$ cat config.mk
export PLATFORM = ihp-sg13g2
export DESIGN_NAME = div_seq_flat
export DESIGN_NICKNAME = d
export VERILOG_FILES = /design/src/rtl/div_pkg.sv /design/src/rtl/div_if.sv /design/src/rtl/div_step.sv /design/src/rtl/div_seq.sv /design/src/flat_wrapper.sv
export SDC_FILE = /design/constraint.sdc
export NUM_CORES = 1
export LEC_CHECK = 0
export BUFFER_PORTS_ARGS = -buffer_cell sg13g2_buf_2
export CAP_MARGIN = 20
export CORE_AREA = 35 35 171 188
export CTS_BUF_LIST = sg13g2_buf_8
export CTS_CLUSTER_SIZE = 6
export DETAILED_ROUTE_END_ITERATION = 6
export DIE_AREA = 0 0 206 223
export PLACE_DENSITY = 0.55
export SLEW_MARGIN = 15
export SYNTH_ARGS = -nofsm -noshare
export SYNTH_HDL_FRONTEND = slang
export SYNTH_SLANG_ARGS = --single-unit
export TNS_END_PERCENT = 30
$ cat constraint.sdc
create_clock -name clk -period 1.3 [get_ports clk]
set_input_delay 0.13 -clock clk [delete_from_list [all_inputs] [get_ports clk]]
set_output_delay 0.13 -clock clk [all_outputs]
set_load 0.01 [all_outputs]
$ cat src/rtl/div_pkg.sv
// -----------------------------------------------------------------------------
// div_pkg -- shared types, sizes and helpers for the sequential signed divider.
//
// Contents:
//   DIV_WIDTH    default divisor/remainder width (dividend/quotient are 2x)
//   DIV_ITER     number of restoring iterations (one per quotient bit)
//   CNT_W        width of the iteration counter
//   MAG_W        width of internal magnitudes; one bit wider than the dividend
//                so that the most negative dividend has a representable |value|
//   div_state_t  control FSM states
//   abs_mag()    two's-complement absolute value at MAG_W bits
// -----------------------------------------------------------------------------
package div_pkg;

    localparam int DIV_WIDTH = 6;
    localparam int DIV_ITER  = 2 * DIV_WIDTH;
    localparam int CNT_W     = $clog2(DIV_ITER + 1);
    localparam int MAG_W     = DIV_ITER + 1;

    typedef enum logic [1:0] {
        IDLE = 2'd0,
        CALC = 2'd1,
        FIX  = 2'd2,
        DONE = 2'd3
    } div_state_t;

    // Operand must already be sign-extended to MAG_W bits.
    function automatic logic [MAG_W-1:0] abs_mag(input logic [MAG_W-1:0] v);
        abs_mag = v[MAG_W-1] ? (~v + 1'b1) : v;
    endfunction

endpackage

$ cat src/rtl/div_if.sv
// -----------------------------------------------------------------------------
// div_if -- request/result bundle between a client and div_seq.
//
// Signals:
//   start        request pulse, honoured only while the divider is idle
//   dividend     signed, 2*WIDTH bits
//   divisor      signed, WIDTH bits
//   busy         divider is working (CALC or FIX)
//   done         one-cycle pulse; results valid from this cycle on
//   quotient     signed, 2*WIDTH bits, truncated toward zero
//   remainder    signed, WIDTH bits, sign follows the dividend
//   div_by_zero  flags a result produced with a zero divisor
//
// Modports: master = client side, slave = divider side.
// -----------------------------------------------------------------------------
interface div_if
    import div_pkg::*;
#(
    parameter int WIDTH = DIV_WIDTH
);

    logic                 start;
    logic [2*WIDTH-1:0]   dividend;
    logic [WIDTH-1:0]     divisor;
    logic                 busy;
    logic                 done;
    logic [2*WIDTH-1:0]   quotient;
    logic [WIDTH-1:0]     remainder;
    logic                 div_by_zero;

    modport master (
        output start, dividend, divisor,
        input  busy, done, quotient, remainder, div_by_zero
    );

    modport slave (
        input  start, dividend, divisor,
        output busy, done, quotient, remainder, div_by_zero
    );

endinterface

$ cat src/rtl/div_step.sv
// -----------------------------------------------------------------------------
// div_step -- one combinational restoring shift-subtract step on magnitudes.
//
// Ports:
//   rem_in   partial remainder before this step (always < div_mag)
//   bit_in   next dividend bit, shifted into the remainder LSB
//   div_mag  |divisor|
//   rem_out  partial remainder after this step
//   q_bit    quotient bit produced by this step
//
// RW is one bit wider than the divisor so that |most negative divisor| fits.
// -----------------------------------------------------------------------------
module div_step #(
    parameter int RW = 7
) (
    input  logic [RW-1:0] rem_in,
    input  logic          bit_in,
    input  logic [RW-1:0] div_mag,
    output logic [RW-1:0] rem_out,
    output logic          q_bit
);

    logic [RW:0] shifted;
    logic [RW:0] diff;
    logic        fits;

    // NOTE: every signal written in always_comb gets a value on every path,
    // otherwise synthesis infers a latch to hold the old value.
    always_comb begin
        shifted = {rem_in, bit_in};
        diff    = shifted - {1'b0, div_mag};
        fits    = (shifted >= {1'b0, div_mag});
        q_bit   = fits;
        // Either result is below div_mag here, so dropping the top bit is safe.
        rem_out = fits ? RW'(diff) : RW'(shifted);
    end

endmodule

$ cat src/rtl/div_seq.sv
// -----------------------------------------------------------------------------
// div_seq -- sequential signed divider (restoring, one quotient bit per cycle).
//
// Ports:
//   clk   rising-edge clock
//   rst   asynchronous, active-high reset; aborts any operation in flight
//   bus   div_if.slave: start/dividend/divisor in, busy/done/results out
//
// Flow: IDLE captures magnitudes and sign bits on start, CALC runs 2*WIDTH
// restoring steps, FIX applies signs and registers the results, DONE pulses
// done for one cycle. Results hold until the next operation or reset.
// A zero divisor yields quotient = all ones, remainder = dividend[WIDTH-1:0]
// and div_by_zero = 1.
//
// Build option:
//   DIV_EARLY_OUT_EN  when defined, a zero dividend or divisor skips CALC and
//                     goes straight to FIX (same result values, 2-cycle latency).
//
// WIDTH must not exceed div_pkg::DIV_WIDTH (magnitudes are formed at MAG_W).
// -----------------------------------------------------------------------------
module div_seq
    import div_pkg::*;
#(
    parameter int WIDTH = DIV_WIDTH
) (
    input logic  clk,
    input logic  rst,
    div_if.slave bus
);

    localparam int QW   = 2 * WIDTH;
    localparam int RW   = WIDTH + 1;
    localparam int ITER = 2 * WIDTH;
    localparam int CW   = $clog2(ITER + 1);

    div_state_t     state;
    div_state_t     state_nxt;

    logic [CW-1:0]    cnt;
    logic [QW-1:0]    dq;        // dividend bits shift out the top, quotient bits in the bottom
    logic [RW-1:0]    prem;      // partial remainder magnitude
    logic [RW-1:0]    dvs_mag;
    logic             sign_dvd;
    logic             sign_dvs;
    logic             dvs_zero;
    logic [WIDTH-1:0] dvd_lo;    // returned as the remainder on divide-by-zero

    logic [MAG_W-1:0] dvd_abs;
    logic [MAG_W-1:0] dvs_abs;
    logic             early;
    logic [RW-1:0]    step_rem;
    logic             step_q;

    logic             busy;
    logic             done;
    logic [QW-1:0]    quotient;
    logic [WIDTH-1:0] remainder;
    logic             div_by_zero;

    // Operand magnitudes, formed one bit wider than the operands.
    always_comb begin
        dvd_abs = abs_mag({{(MAG_W-QW){bus.dividend[QW-1]}}, bus.dividend});
        dvs_abs = abs_mag({{(MAG_W-WIDTH){bus.divisor[WIDTH-1]}}, bus.divisor});
    end

`ifdef DIV_EARLY_OUT_EN
    assign early = (bus.dividend == '0) || (bus.divisor == '0);
`else
    assign early = 1'b0;
`endif

    div_step #(
        .RW (RW)
    ) u_step (
        .rem_in  (prem),
        .bit_in  (dq[QW-1]),
        .div_mag (dvs_mag),
        .rem_out (step_rem),
        .q_bit   (step_q)
    );

    // NOTE: sequential state uses non-blocking assignments so every register
    // samples pre-edge values, independent of statement order.
    always_ff @(posedge clk or posedge rst) begin
        if (rst) begin
            state <= IDLE;
        end else begin
            state <= state_nxt;
        end
    end

    always_comb begin
        state_nxt = state;
        busy      = 1'b0;
        done      = 1'b0;
        case (state)
            IDLE: begin
                if (bus.start) begin
                    state_nxt = early ? FIX : CALC;
                end
            end
            CALC: begin
                busy = 1'b1;
                if (cnt == CW'(ITER - 1)) begin
                    state_nxt = FIX;
                end
            end
            FIX: begin
                busy      = 1'b1;
                state_nxt = DONE;
            end
            DONE: begin
                done      = 1'b1;
                state_nxt = IDLE;
            end
            default: begin
                state_nxt = IDLE;
            end
        endcase
    end

    // NOTE: the datapath is a handful of flops, not a memory, so all of it is
    // reset; that also clears the visible results as soon as rst rises.
    always_ff @(posedge clk or posedge rst) begin
        if (rst) begin
            cnt         <= '0;
            dq          <= '0;
            prem        <= '0;
            dvs_mag     <= '0;
            sign_dvd    <= 1'b0;
            sign_dvs    <= 1'b0;
            dvs_zero    <= 1'b0;
            dvd_lo      <= '0;
            quotient    <= '0;
            remainder   <= '0;
            div_by_zero <= 1'b0;
        end else begin
            case (state)
                IDLE: begin
                    if (bus.start) begin
                        // |dividend| <= 2^(QW-1) always fits QW unsigned bits.
                        dq       <= QW'(dvd_abs);
                        dvs_mag  <= RW'(dvs_abs);
                        prem     <= '0;
                        cnt      <= '0;
                        sign_dvd <= bus.dividend[QW-1];
                        sign_dvs <= bus.divisor[WIDTH-1];
                        dvs_zero <= (bus.divisor == '0);
                        dvd_lo   <= bus.dividend[WIDTH-1:0];
                    end
                end
                CALC: begin
                    dq   <= {dq[QW-2:0], step_q};
                    prem <= step_rem;
                    cnt  <= cnt + 1'b1;
                end
                FIX: begin
                    div_by_zero <= dvs_zero;
                    if (dvs_zero) begin
                        quotient  <= '1;
                        remainder <= dvd_lo;
                    end else begin
                        // Negation wraps mod 2^QW, so -2^(QW-1) / -1 returns 2^(QW-1).
                        quotient  <= (sign_dvd ^ sign_dvs) ? -dq : dq;
                        remainder <= sign_dvd ? WIDTH'(-prem) : WIDTH'(prem);
                    end
                end
                default: begin
                end
            endcase
        end
    end

    assign bus.busy        = busy;
    assign bus.done        = done;
    assign bus.quotient    = quotient;
    assign bus.remainder   = remainder;
    assign bus.div_by_zero = div_by_zero;

endmodule

$ cat src/flat_wrapper.sv
// flat-port wrapper written by rule: the top's interface ports become plain ports
module div_seq_flat import div_pkg::*;
#(
    parameter int WIDTH = DIV_WIDTH
)
  (clk, rst, bus_start, bus_dividend, bus_divisor, bus_busy, bus_done, bus_quotient, bus_remainder, bus_div_by_zero);
  div_if #(.WIDTH(WIDTH)) bus_i ();
  input logic clk;
  input logic rst;
  input wire logic [$bits(bus_i.start)-1:0] bus_start;
  input wire logic [$bits(bus_i.dividend)-1:0] bus_dividend;
  input wire logic [$bits(bus_i.divisor)-1:0] bus_divisor;
  output wire logic [$bits(bus_i.busy)-1:0] bus_busy;
  output wire logic [$bits(bus_i.done)-1:0] bus_done;
  output wire logic [$bits(bus_i.quotient)-1:0] bus_quotient;
  output wire logic [$bits(bus_i.remainder)-1:0] bus_remainder;
  output wire logic [$bits(bus_i.div_by_zero)-1:0] bus_div_by_zero;
  assign bus_i.start = bus_start;
  assign bus_i.dividend = bus_dividend;
  assign bus_i.divisor = bus_divisor;
  assign bus_busy = bus_i.busy;
  assign bus_done = bus_i.done;
  assign bus_quotient = bus_i.quotient;
  assign bus_remainder = bus_i.remainder;
  assign bus_div_by_zero = bus_i.div_by_zero;
  div_seq #(.WIDTH(WIDTH)) u_core (.clk(clk), .rst(rst), .bus(bus_i));
endmodule
==> results of run 1 <==
## through the flow
stage	worst slack, ns	setup TNS [ns]	hold slack [ns]
3_3_place_gp	0.0005739	0	0.2745
4_1_cts	0.03287	0	0.07027
6_report	0.07080	0	0.08938
2_1_floorplan	0.1443	0	0.2256
3_5_place_dp	-0.02247	-0.02247	0.2760
5_1_grt	-0.02658	-0.04272	0.09119
## layout make-up
class	instances	area [um^2]	area share
flip-flops and latches	59	2894	0.4120
multi-input cells	268	2785	0.3965
repair buffers	88	745.7	0.1062
clock buffers	17	401.0	0.05709
inverters	31	170.6	0.02428
clock inverters	5	27.22	0.003875
## registers in the layout, indices dropped and copies added (netlist names), 2 cells and up
name and cells:
u_core.dvd_lo 6, u_core.prem 7, u_core.cnt 4, u_core.bus.quotient 12, u_core.bus.remainder 6, u_core.dq 12
u_core.dvs_mag 6, u_core.state 2
## placed cells by master, fill, tap and decap left out, types with 12 or more instances in the layout
cell      instances
dfrbpq_1         57
o21ai_1          50
buf_2            47
nand2_1          45
buf_1            38
inv_1            35
xnor2_1          29
a21oi_1          18
a22oi_1          18
buf_8            17
nor2b_1          12
nor2_1           12
nor3_1           12
## final timing paths
path,start,endpoint,slack (ns)
min in group asynchronous,rst,u_core.dq[10]$_DFFE_PP0P_,0.18
worst max register to register,u_core.dvs_mag[5]$_DFFE_PP0P_,u_core.prem[4]$_DFFE_PP0P_,0.07
worst min-delay path,bus_divisor[0],u_core.dvs_mag[0]$_DFFE_PP0P_,0.09
worst min register to register,u_core.bus.remainder[2]$_DFFE_PP0P_,u_core.bus.remainder[2]$_DFFE_PP0P_,0.28
max in group asynchronous,rst,u_core.prem[0]$_DFFE_PP0P_,0.64
worst max-delay path,u_core.dvs_mag[5]$_DFFE_PP0P_,u_core.prem[4]$_DFFE_PP0P_,0.07
## tightest hold or removal path, stage by stage
cell     delay (ns)
buf_2          0.07
nand2_1        0.04
o21ai_1        0.04
## routing by layer
layer,global-route usage,up-vias
Metal2,0.08533,1261
Metal4,0,0
Metal5,0,-
Metal3,0.06650,24
Metal1,-,1516
## logic make-up after synthesis
| kind of cell | Yosys count | synth area share |
|---|---|---|
| mux | 7 | 0.02125 |
| buf+inv | 51 | 0.05404 |
| flops | 59 | 0.4837 |
| compound gates | 102 | 0.1711 |
| xor+xnor | 39 | 0.09473 |
| simple gates | 120 | 0.1752 |
## what timing repair did
action                     4_1_cts  5_1_grt
setup buffers                    0        1
setup endpoints to repair        0        7
gates resized for setup          0        6
## power breakdown
group | total, mW | internal [mW] | switching [mW]
Clock | 1.50 | 0.960 | 0.536
Sequential | 3.98 | 3.60 | 0.379
Combinational | 3.13 | 1.42 | 1.71
Total | 8.60 | 5.98 | 2.62
==> results_dict.tcl, run 1 <==
set metrics [dict create \
    dp_hpwl_mm 9.969 \
    cts_made_buffers 17 \
    portBuffers 41 \
    initial_core_util 0.2985 \
    slowest_stage "dfrbpq_1" \
    finalSetupViolations 0 \
    vdd_drop_max_uv 6694 \
    numClockSinks 59 \
    slew_headroom 0.8453 \
    syn_avg_cell_area_um2 15.81 \
    p_leak_nw 840.4 \
    die_w_um 206 \
    post-route-min-period_ns 1.229 \
    cp_max_fo 8 \
    num_tap_cells 0 \
    tritoncts "built" \
    tightest_slew_ns 0.3880 \
    grt_pass1_vias 2915 \
    place_inst 445 \
    slowest_delay_ns 0.23 \
    num-nets-final 486 \
    slew_viol_final 0 \
    syn-cell-area_um2 5977 \
    syn2layout_area_growth_pct 17.52 \
    status "complete, but fails checks" \
    endpoint_kind "register" \
    skew_ns 0.004990 \
    ys.flop_type "dfrbpq_1" \
    cts_buffer_depth 2 \
    ys_top_cells_by_area "dfrbpq_1, o21ai_1, xnor2_1" \
    ff2ff_path_depth 8 \
    finish.utilization 0.3507 \
    yosysMostFrequentCell "dfrbpq_1" \
    path_buf_inv 1 \
    clock-root-buffer "buf_8" \
    drive_above_1_share 0.1603 \
    fin_cells 468 \
    die_h_um 223 \
    die_area_um2 45940 \
    violations "max-fanout violations" \
    finalCritPeriodShare 0.9455 \
    finalHoldViolCount 0 \
    fmax_ghz 0.8135 \
    synthesis.nets 399 \
    antenna_cells 0 \
    post_synth_num_cell_types 29 \
    grt_usage 0.03750 \
    drt_wl_total_mm 12.46 \
    via_per_inst 5.985 \
    gp_congestion 0.5102 \
    finalPower_mw 8.601 \
    critPathKind "register to register" \
    ant_nets 0 \
    routed.top_layer "Metal4" \
    ios 42 \
    metal2_length_mm 6.032 \
    n_fill_cell 1334 \
    wl_metal3_mm 6.359 \
    rows 39 \
    yosys_register_bits 59 \
    fin_area_um2 7024 \
    vias 2801 \
    yosysSeqAreaShare 0.4837 \
    cp.depth 8 \
    cp.arrival_ns 1.32 \
    postPlaceCellArea_um2 6557 \
    netlist_instances 378 \
    clock_latency_ns 0.22 \
    grt_max_degree 17 \
    path_cells "nand2b_1 > a21oi_2 > nand4_1 > nand3_1 > buf_4 > a22oi_1 > xnor2_1 > o21ai_1" \
    synth_top_cell_area_share 0.4837 \
    clk_pin_slew_ns 0.03 \
    required_ns 1.39 \
    synth_top_cells_by_count "dfrbpq_1, o21ai_1, nand2_1" \
    yosys_warnings 1 \
    routedWlPerCell_um 26.62 \
    grt_pass1_wl_mm 19.29 \
    first_iter_violations 82 \
    worstHoldPathCells 3 \
    gr-total-overflow 0 \
    p_per_area_nw_per_um2 1225 \
    critPathTopFamily "simple AND/OR/NAND/NOR gates" \
    first_pass_iters 4 \
    htreeDepth 4 \
    drc 0 \
    cap_violations 0 \
    grt_antenna_before_repair 0 \
    drv_fanout 1 \
    wl_metal4_um 68 \
    postCtsHoldBufs 0 \
    core_area_um2 20030 \
    synth_area_leader_cell "dfrbpq_1" \
    critPathLaunchType "register" \
    hold_class "primary input to register" \
]
No activity file was read; power rests on OpenSTA's default activity.
==> inputs of run 2 (changes only) <==
==> constraint.sdc (replaced) <==
create_clock -name clk -period 1.3 [get_ports clk]
set_input_delay 0.065 -clock clk [delete_from_list [all_inputs] [get_ports clk]]
set_output_delay 0.065 -clock clk [all_outputs]
set_load 0.01 [all_outputs]
==> run 2 against run 1 <==
  * The run still ends with max-fanout violations unresolved
  * Hold slack worse by 0.071 ns
  * Combinational power hardly changed
  * Clock power hardly changed
  * Global-route usage is 0.072 points higher
  * Flip-flop and latch count stayed put
==> results_dict.tcl, run 2 (same netlist as run 1, synthesis figures left out) <==
set metrics [dict create \
    slowest_delay_ns 0.21 \
    tns_ns 0 \
    post-route-min-period_ns 1.211 \
    slew_headroom 0.8730 \
    drt_wl_total_mm 12.39 \
    num-nets-final 490 \
    initial_core_util 0.2985 \
    grt_antenna_before_repair 0 \
    reg_top3 "u_core.bus.quotient: 12 flops, u_core.dq: 12 flops, u_core.prem: 7 flops" \
    first_pass_iters 4 \
    portBuffers 41 \
    clock_latency_ns 0.23 \
    tritoncts "built" \
    final_common_cell "dfrbpq_1" \
    r2r_start "u_core.prem[1]$_DFFE_PP0P_" \
    rows 39 \
    p_per_area_nw_per_um2 1221 \
    slew_viol_final 0 \
    critPathLaunchType "register" \
    ant_nets 0 \
    clock-root-buffer "buf_8" \
    hold_class "primary input to register" \
    cts_buffer_depth 2 \
    drv_fanout 1 \
    finalHoldViolCount 0 \
    first_iter_violations 62 \
    grt_pass1_vias 3035 \
    status "complete, but fails checks" \
    crit_path_frequent_cell "nand3_1" \
    cp.arrival_ns 1.32 \
    die_w_um 206 \
    place_inst 448 \
    vias 2758 \
    die_h_um 223 \
    fin_cells 472 \
    grt_usage 0.03822 \
    startpoint "u_core.prem[1]$_DFFE_PP0P_" \
    skew_ns 0.003397 \
    die_area_um2 45940 \
    vdd_drop_max_uv 18990 \
    fmax_ghz 0.8258 \
    required_ns 1.41 \
    cap_violations 0 \
    clk_pin_slew_ns 0.03 \
    cp_max_fo 8 \
    htreeDepth 4 \
    antenna_cells 0 \
    core_area_um2 20030 \
    via_per_inst 5.843 \
    ios 42 \
    gp_congestion 0.5086 \
    finalPower_mw 8.566 \
    dp_hpwl_mm 10.08 \
    drive_above_1_share 0.1398 \
    critPathTopFamily "simple AND/OR/NAND/NOR gates" \
    cts_made_buffers 17 \
    finalCritPeriodShare 0.9314 \
    tightest_slew_ns 0.3184 \
    path_cells "nand2b_1 > nand3_1 > nand4_1 > nand3_1 > buf_2 > a22oi_1 > xnor2_1 > o21ai_1" \
    p_leak_nw 836.1 \
    slowest_stage "dfrbpq_1" \
    critPathKind "register to register" \
    endpoint_kind "register" \
    violations "max-fanout violations" \
    routedWlPerCell_um 26.25 \
    drc 0 \
    numClockSinks 59 \
    grt_max_degree 17 \
    finalSetupViolations 0 \
    num_tap_cells 0 \
    hp-start "bus_divisor[0]" \
    syn2layout_area_growth_pct 17.43 \
    mostFrequentLayoutCells "dfrbpq_1, o21ai_1, buf_1" \
    path_buf_inv 1 \
    grt_pass1_wl_mm 19.65 \
    gr-total-overflow 0 \
]
-- run 2: worst paths after layout --
check	cells past startpoint	end	slack, ns
setup / recovery	8	u_core.prem[4]$_DFFE_PP0P_	0.09
hold / removal	3	u_core.dvs_mag[0]$_DFFE_PP0P_	0.02
setup reg to reg	8	u_core.prem[4]$_DFFE_PP0P_	0.09
hold reg to reg	2	u_core.bus.remainder[1]$_DFFE_PP0P_	0.28
max in group asynchronous	4	u_core.bus.quotient[2]$_DFFE_PP0P_	0.71
min in group asynchronous	3	u_core.state[1]$_DFFE_PP0P_	0.27
-- run 2: timing repair --
action,CTS,global route
setup buffers,0,2
hold buffers,0,0
gates resized for setup,0,1
setup endpoints to repair,0,6
-- run 2: metrics by stage --
step | hold WS (ns) | setup slack (ns) | util | area, um^2
floorplan | 0.1606 | 0.1443 | - | 5978
global placement | 0.2512 | 0.07531 | 0.3281 | 6570
detailed placement | 0.2522 | 0.07186 | 0.3281 | 6570
CTS | 0.006561 | 0.08133 | 0.3495 | 6998
global route | 0.0008607 | -0.01087 | 0.3505 | 7018
finish | 0.01806 | 0.08912 | 0.3505 | 7018
-- run 2: layer usage --
metal   up-vias  track usage  routed length (um)
Metal1     1525            -                   -
Metal2     1218      0.08842                6067
Metal3       15      0.06665                6236
Metal4        0            0                  87
Metal5        -            0                   0
-- run 2: layout make-up --
| class | count | area [um^2] |
|---|---|---|
| clock buffers | 17 | 401.0 |
| clock inverters | 5 | 27.22 |
| fillers | 1357 | 13010 |
| inverters | 31 | 170.6 |
| multi-input cells | 268 | 2769 |
| flip-flops and latches | 59 | 2890 |
| repair buffers | 92 | 760.2 |
-- run 2: worst min-delay path: cells and delay by family --
kind,cells,cell delay (ns)
buffers and inverters,1,0.07
AND/OR/NAND/NOR,1,0.04
AO/OA/AOI/OAI,1,0.04
-- run 2: power by group --
part	switching [mW]	internal, mW
Sequential	0.371	3.60
Clock	0.539	0.960
Combinational	1.69	1.41
==> inputs of run 3 (changes only) <==
- PLACE_DENSITY: 0.55 -> 0.53
- clock period: 1.3 -> 1.22 ns (I/O delays scaled with it)
==> run 3 against run 2 <==
  * The run ends with max-fanout violations, negative setup slack unresolved
  * Clock power rose by 7%
  * Wire length rose by 4.5%
  * Largest power group unchanged
  * Critical path type unchanged
  * Maximum frequency fell by 1.6%
  * Count of clock-buffer cells in the layout did not move
  * Clock skew rose by 0.0031 ns
  * Sequential power rose by 6.3%
  * Largest cell class unchanged
==> results_dict.tcl, run 3 (same netlist as run 1, synthesis figures left out) <==
set metrics [dict create \
    status "complete, but fails checks" \
    violations "max-fanout violations, negative setup slack" \
    setup_slack_ns -0.01042 \
    grt_setup_unrepaired "yes" \
    cap_violations 0 \
    worstHoldPathCells 3 \
    slowest_stage "dfrbpq_2" \
    finalCritPeriodShare 1.009 \
    mostFrequentLayoutCells "dfrbpq_1, buf_1, o21ai_1" \
    portBuffers 41 \
    clk_pin_slew_ns 0.03 \
    die_h_um 223 \
    gp_congestion 0.5151 \
    ant_nets 0 \
    metal2_length_mm 6.256 \
    slew_viol_final 0 \
    p_leak_nw 831.6 \
    critPathLaunchType "register" \
    htreeDepth 4 \
    hold_class "primary input to register" \
    fmax_ghz 0.8127 \
    reg_top3 "u_core.bus.quotient: 12 flops, u_core.dq: 12 flops, u_core.prem: 7 flops" \
    postCtsHoldBufs 0 \
    initial_core_util 0.2985 \
    num_tap_cells 0 \
    wl_metal4_um 154 \
    skew_ns 0.006463 \
    finalHoldViolCount 0 \
    fin_area_um2 7223 \
    numClockSinks 59 \
    grt_max_degree 17 \
    finish.utilization 0.3607 \
    r2r_slack_ns -0.01 \
    critPathKind "register to register" \
    slew_headroom 0.9077 \
    via_per_inst 5.877 \
    grt_pass1_vias 3050 \
    clock-root-buffer "buf_8" \
    antenna_cells 0 \
    tritoncts "built" \
    finalPower_mw 9.347 \
    die_w_um 206 \
    vias 2868 \
    post-route-min-period_ns 1.230 \
    num-nets-final 506 \
    core_area_um2 20030 \
    grt_usage 0.03879 \
    cts_buffer_depth 2 \
    required_ns 1.31 \
    grt_antenna_before_repair 0 \
    postPlaceCellArea_um2 6735 \
    cp_max_fo 4 \
    drive_above_1_share 0.1701 \
    drv_fanout 1 \
    drc 0 \
    clock_latency_ns 0.22 \
    first_pass_iters 4 \
    rows 39 \
    first_iter_violations 92 \
    vdd_drop_max_uv 13050 \
    drt_wl_total_mm 12.95 \
    tightest_slew_ns 0.2314 \
    final_common_cell "dfrbpq_1" \
    ios 42 \
    finalSetupViolations 1 \
    routedWlPerCell_um 26.54 \
    path_cells "nand2b_2 > nand3_1 > buf_2 > and3_2 > or3_1 > a22oi_1 > xnor2_1 > o21ai_1" \
    ff2ff_path_depth 8 \
    slowest_delay_ns 0.20 \
    wl_metal3_mm 6.539 \
    grt_pass1_wl_mm 19.95 \
    p_per_area_nw_per_um2 1294 \
    endpoint_kind "register" \
    gr-total-overflow 0 \
    die_area_um2 45940 \
    cts_made_buffers 17 \
    cp.arrival_ns 1.32 \
    dp_hpwl_mm 10.39 \
    syn2layout_area_growth_pct 20.86 \
]
run 3: cell count changes in the layout (fill, tap and decap cells not counted), moves of 2 or more:
| cell | delta |
|---|---|
| nor3_2 | +2 |
| nor3_1 | -2 |
| dfrbpq_1 | -3 |
| buf_1 | +8 |
| buf_2 | +5 |
| dfrbpq_2 | +3 |
| buf_8 | +2 |
run 3: per-layer routing:
| metal | part of all wire | global-route usage |
|---|---|---|
| Metal5 | 0 | 0 |
| Metal3 | 0.50 | 0.07146 |
| Metal2 | 0.48 | 0.08485 |
| Metal4 | 0.012 | 0 |
run 3: where the power goes:
group,total [mW],internal (mW),switching [mW]
logic,3.54,1.62,1.92
registers,4.22,3.84,0.380
clock network,1.60,1.02,0.572
run 3: layout make-up:
class	count	area, um^2
Clock buffer	17	401.0
Multi-Input combinational cell	268	2803
Inverter	31	170.6
Fill cell	1328	12800
Sequential cell	59	2896
Clock inverter	5	27.22
Timing Repair Buffer	108	925.3
run 3: worst paths after layout:
| path | startpoint | endpoint |
|---|---|---|
| max | u_core.prem[1]$_DFFE_PP0P_ | u_core.prem[4]$_DFFE_PP0P_ |
| max in group asynchronous | rst | u_core.bus.quotient[6]$_DFFE_PP0P_ |
| min in group asynchronous | rst | u_core.dvd_lo[1]$_DFFE_PP0P_ |
| min reg2reg | u_core.bus.remainder[5]$_DFFE_PP0P_ | u_core.bus.remainder[5]$_DFFE_PP0P_ |
| min | bus_divisor[0] | u_core.dvs_mag[0]$_DFFE_PP0P_ |
| max reg2reg | u_core.prem[1]$_DFFE_PP0P_ | u_core.prem[4]$_DFFE_PP0P_ |
run 3: metrics by stage:
| step | hold slack (ns) | std cells | setup TNS [ns] | setup slack, ns |
|---|---|---|---|---|
| final | 0.02970 | 488 | -0.01042 | -0.01042 |
| after global routing | 0.04633 | 488 | -0.1894 | -0.06271 |
| after CTS | 0.01975 | 487 | 0 | 0.009376 |
| after detailed placement | 0.2604 | 465 | -0.003014 | -0.003014 |
| after global placement | 0.2647 | 465 | 0 | 0.01401 |
| after floorplan | 0.1566 | 378 | 0 | 0.06431 |
run 3: timing repair:
item | 4_1_cts | 5_1_grt
setup buffers | 0 | 1
gates resized for setup | 2 | 12
gates cloned | 0 | 0
pin swaps | 0 | 5
setup endpoints to repair | 3 | 11
run 3: critical path, delay by kind of cell (launching register included):
family	cells	cell delay [ns]
flip-flops	1	0.20
AO/OA/AOI/OAI	2	0.19
XOR/XNOR	1	0.08
AND/OR/NAND/NOR	4	0.51
buffers and inverters	1	0.12
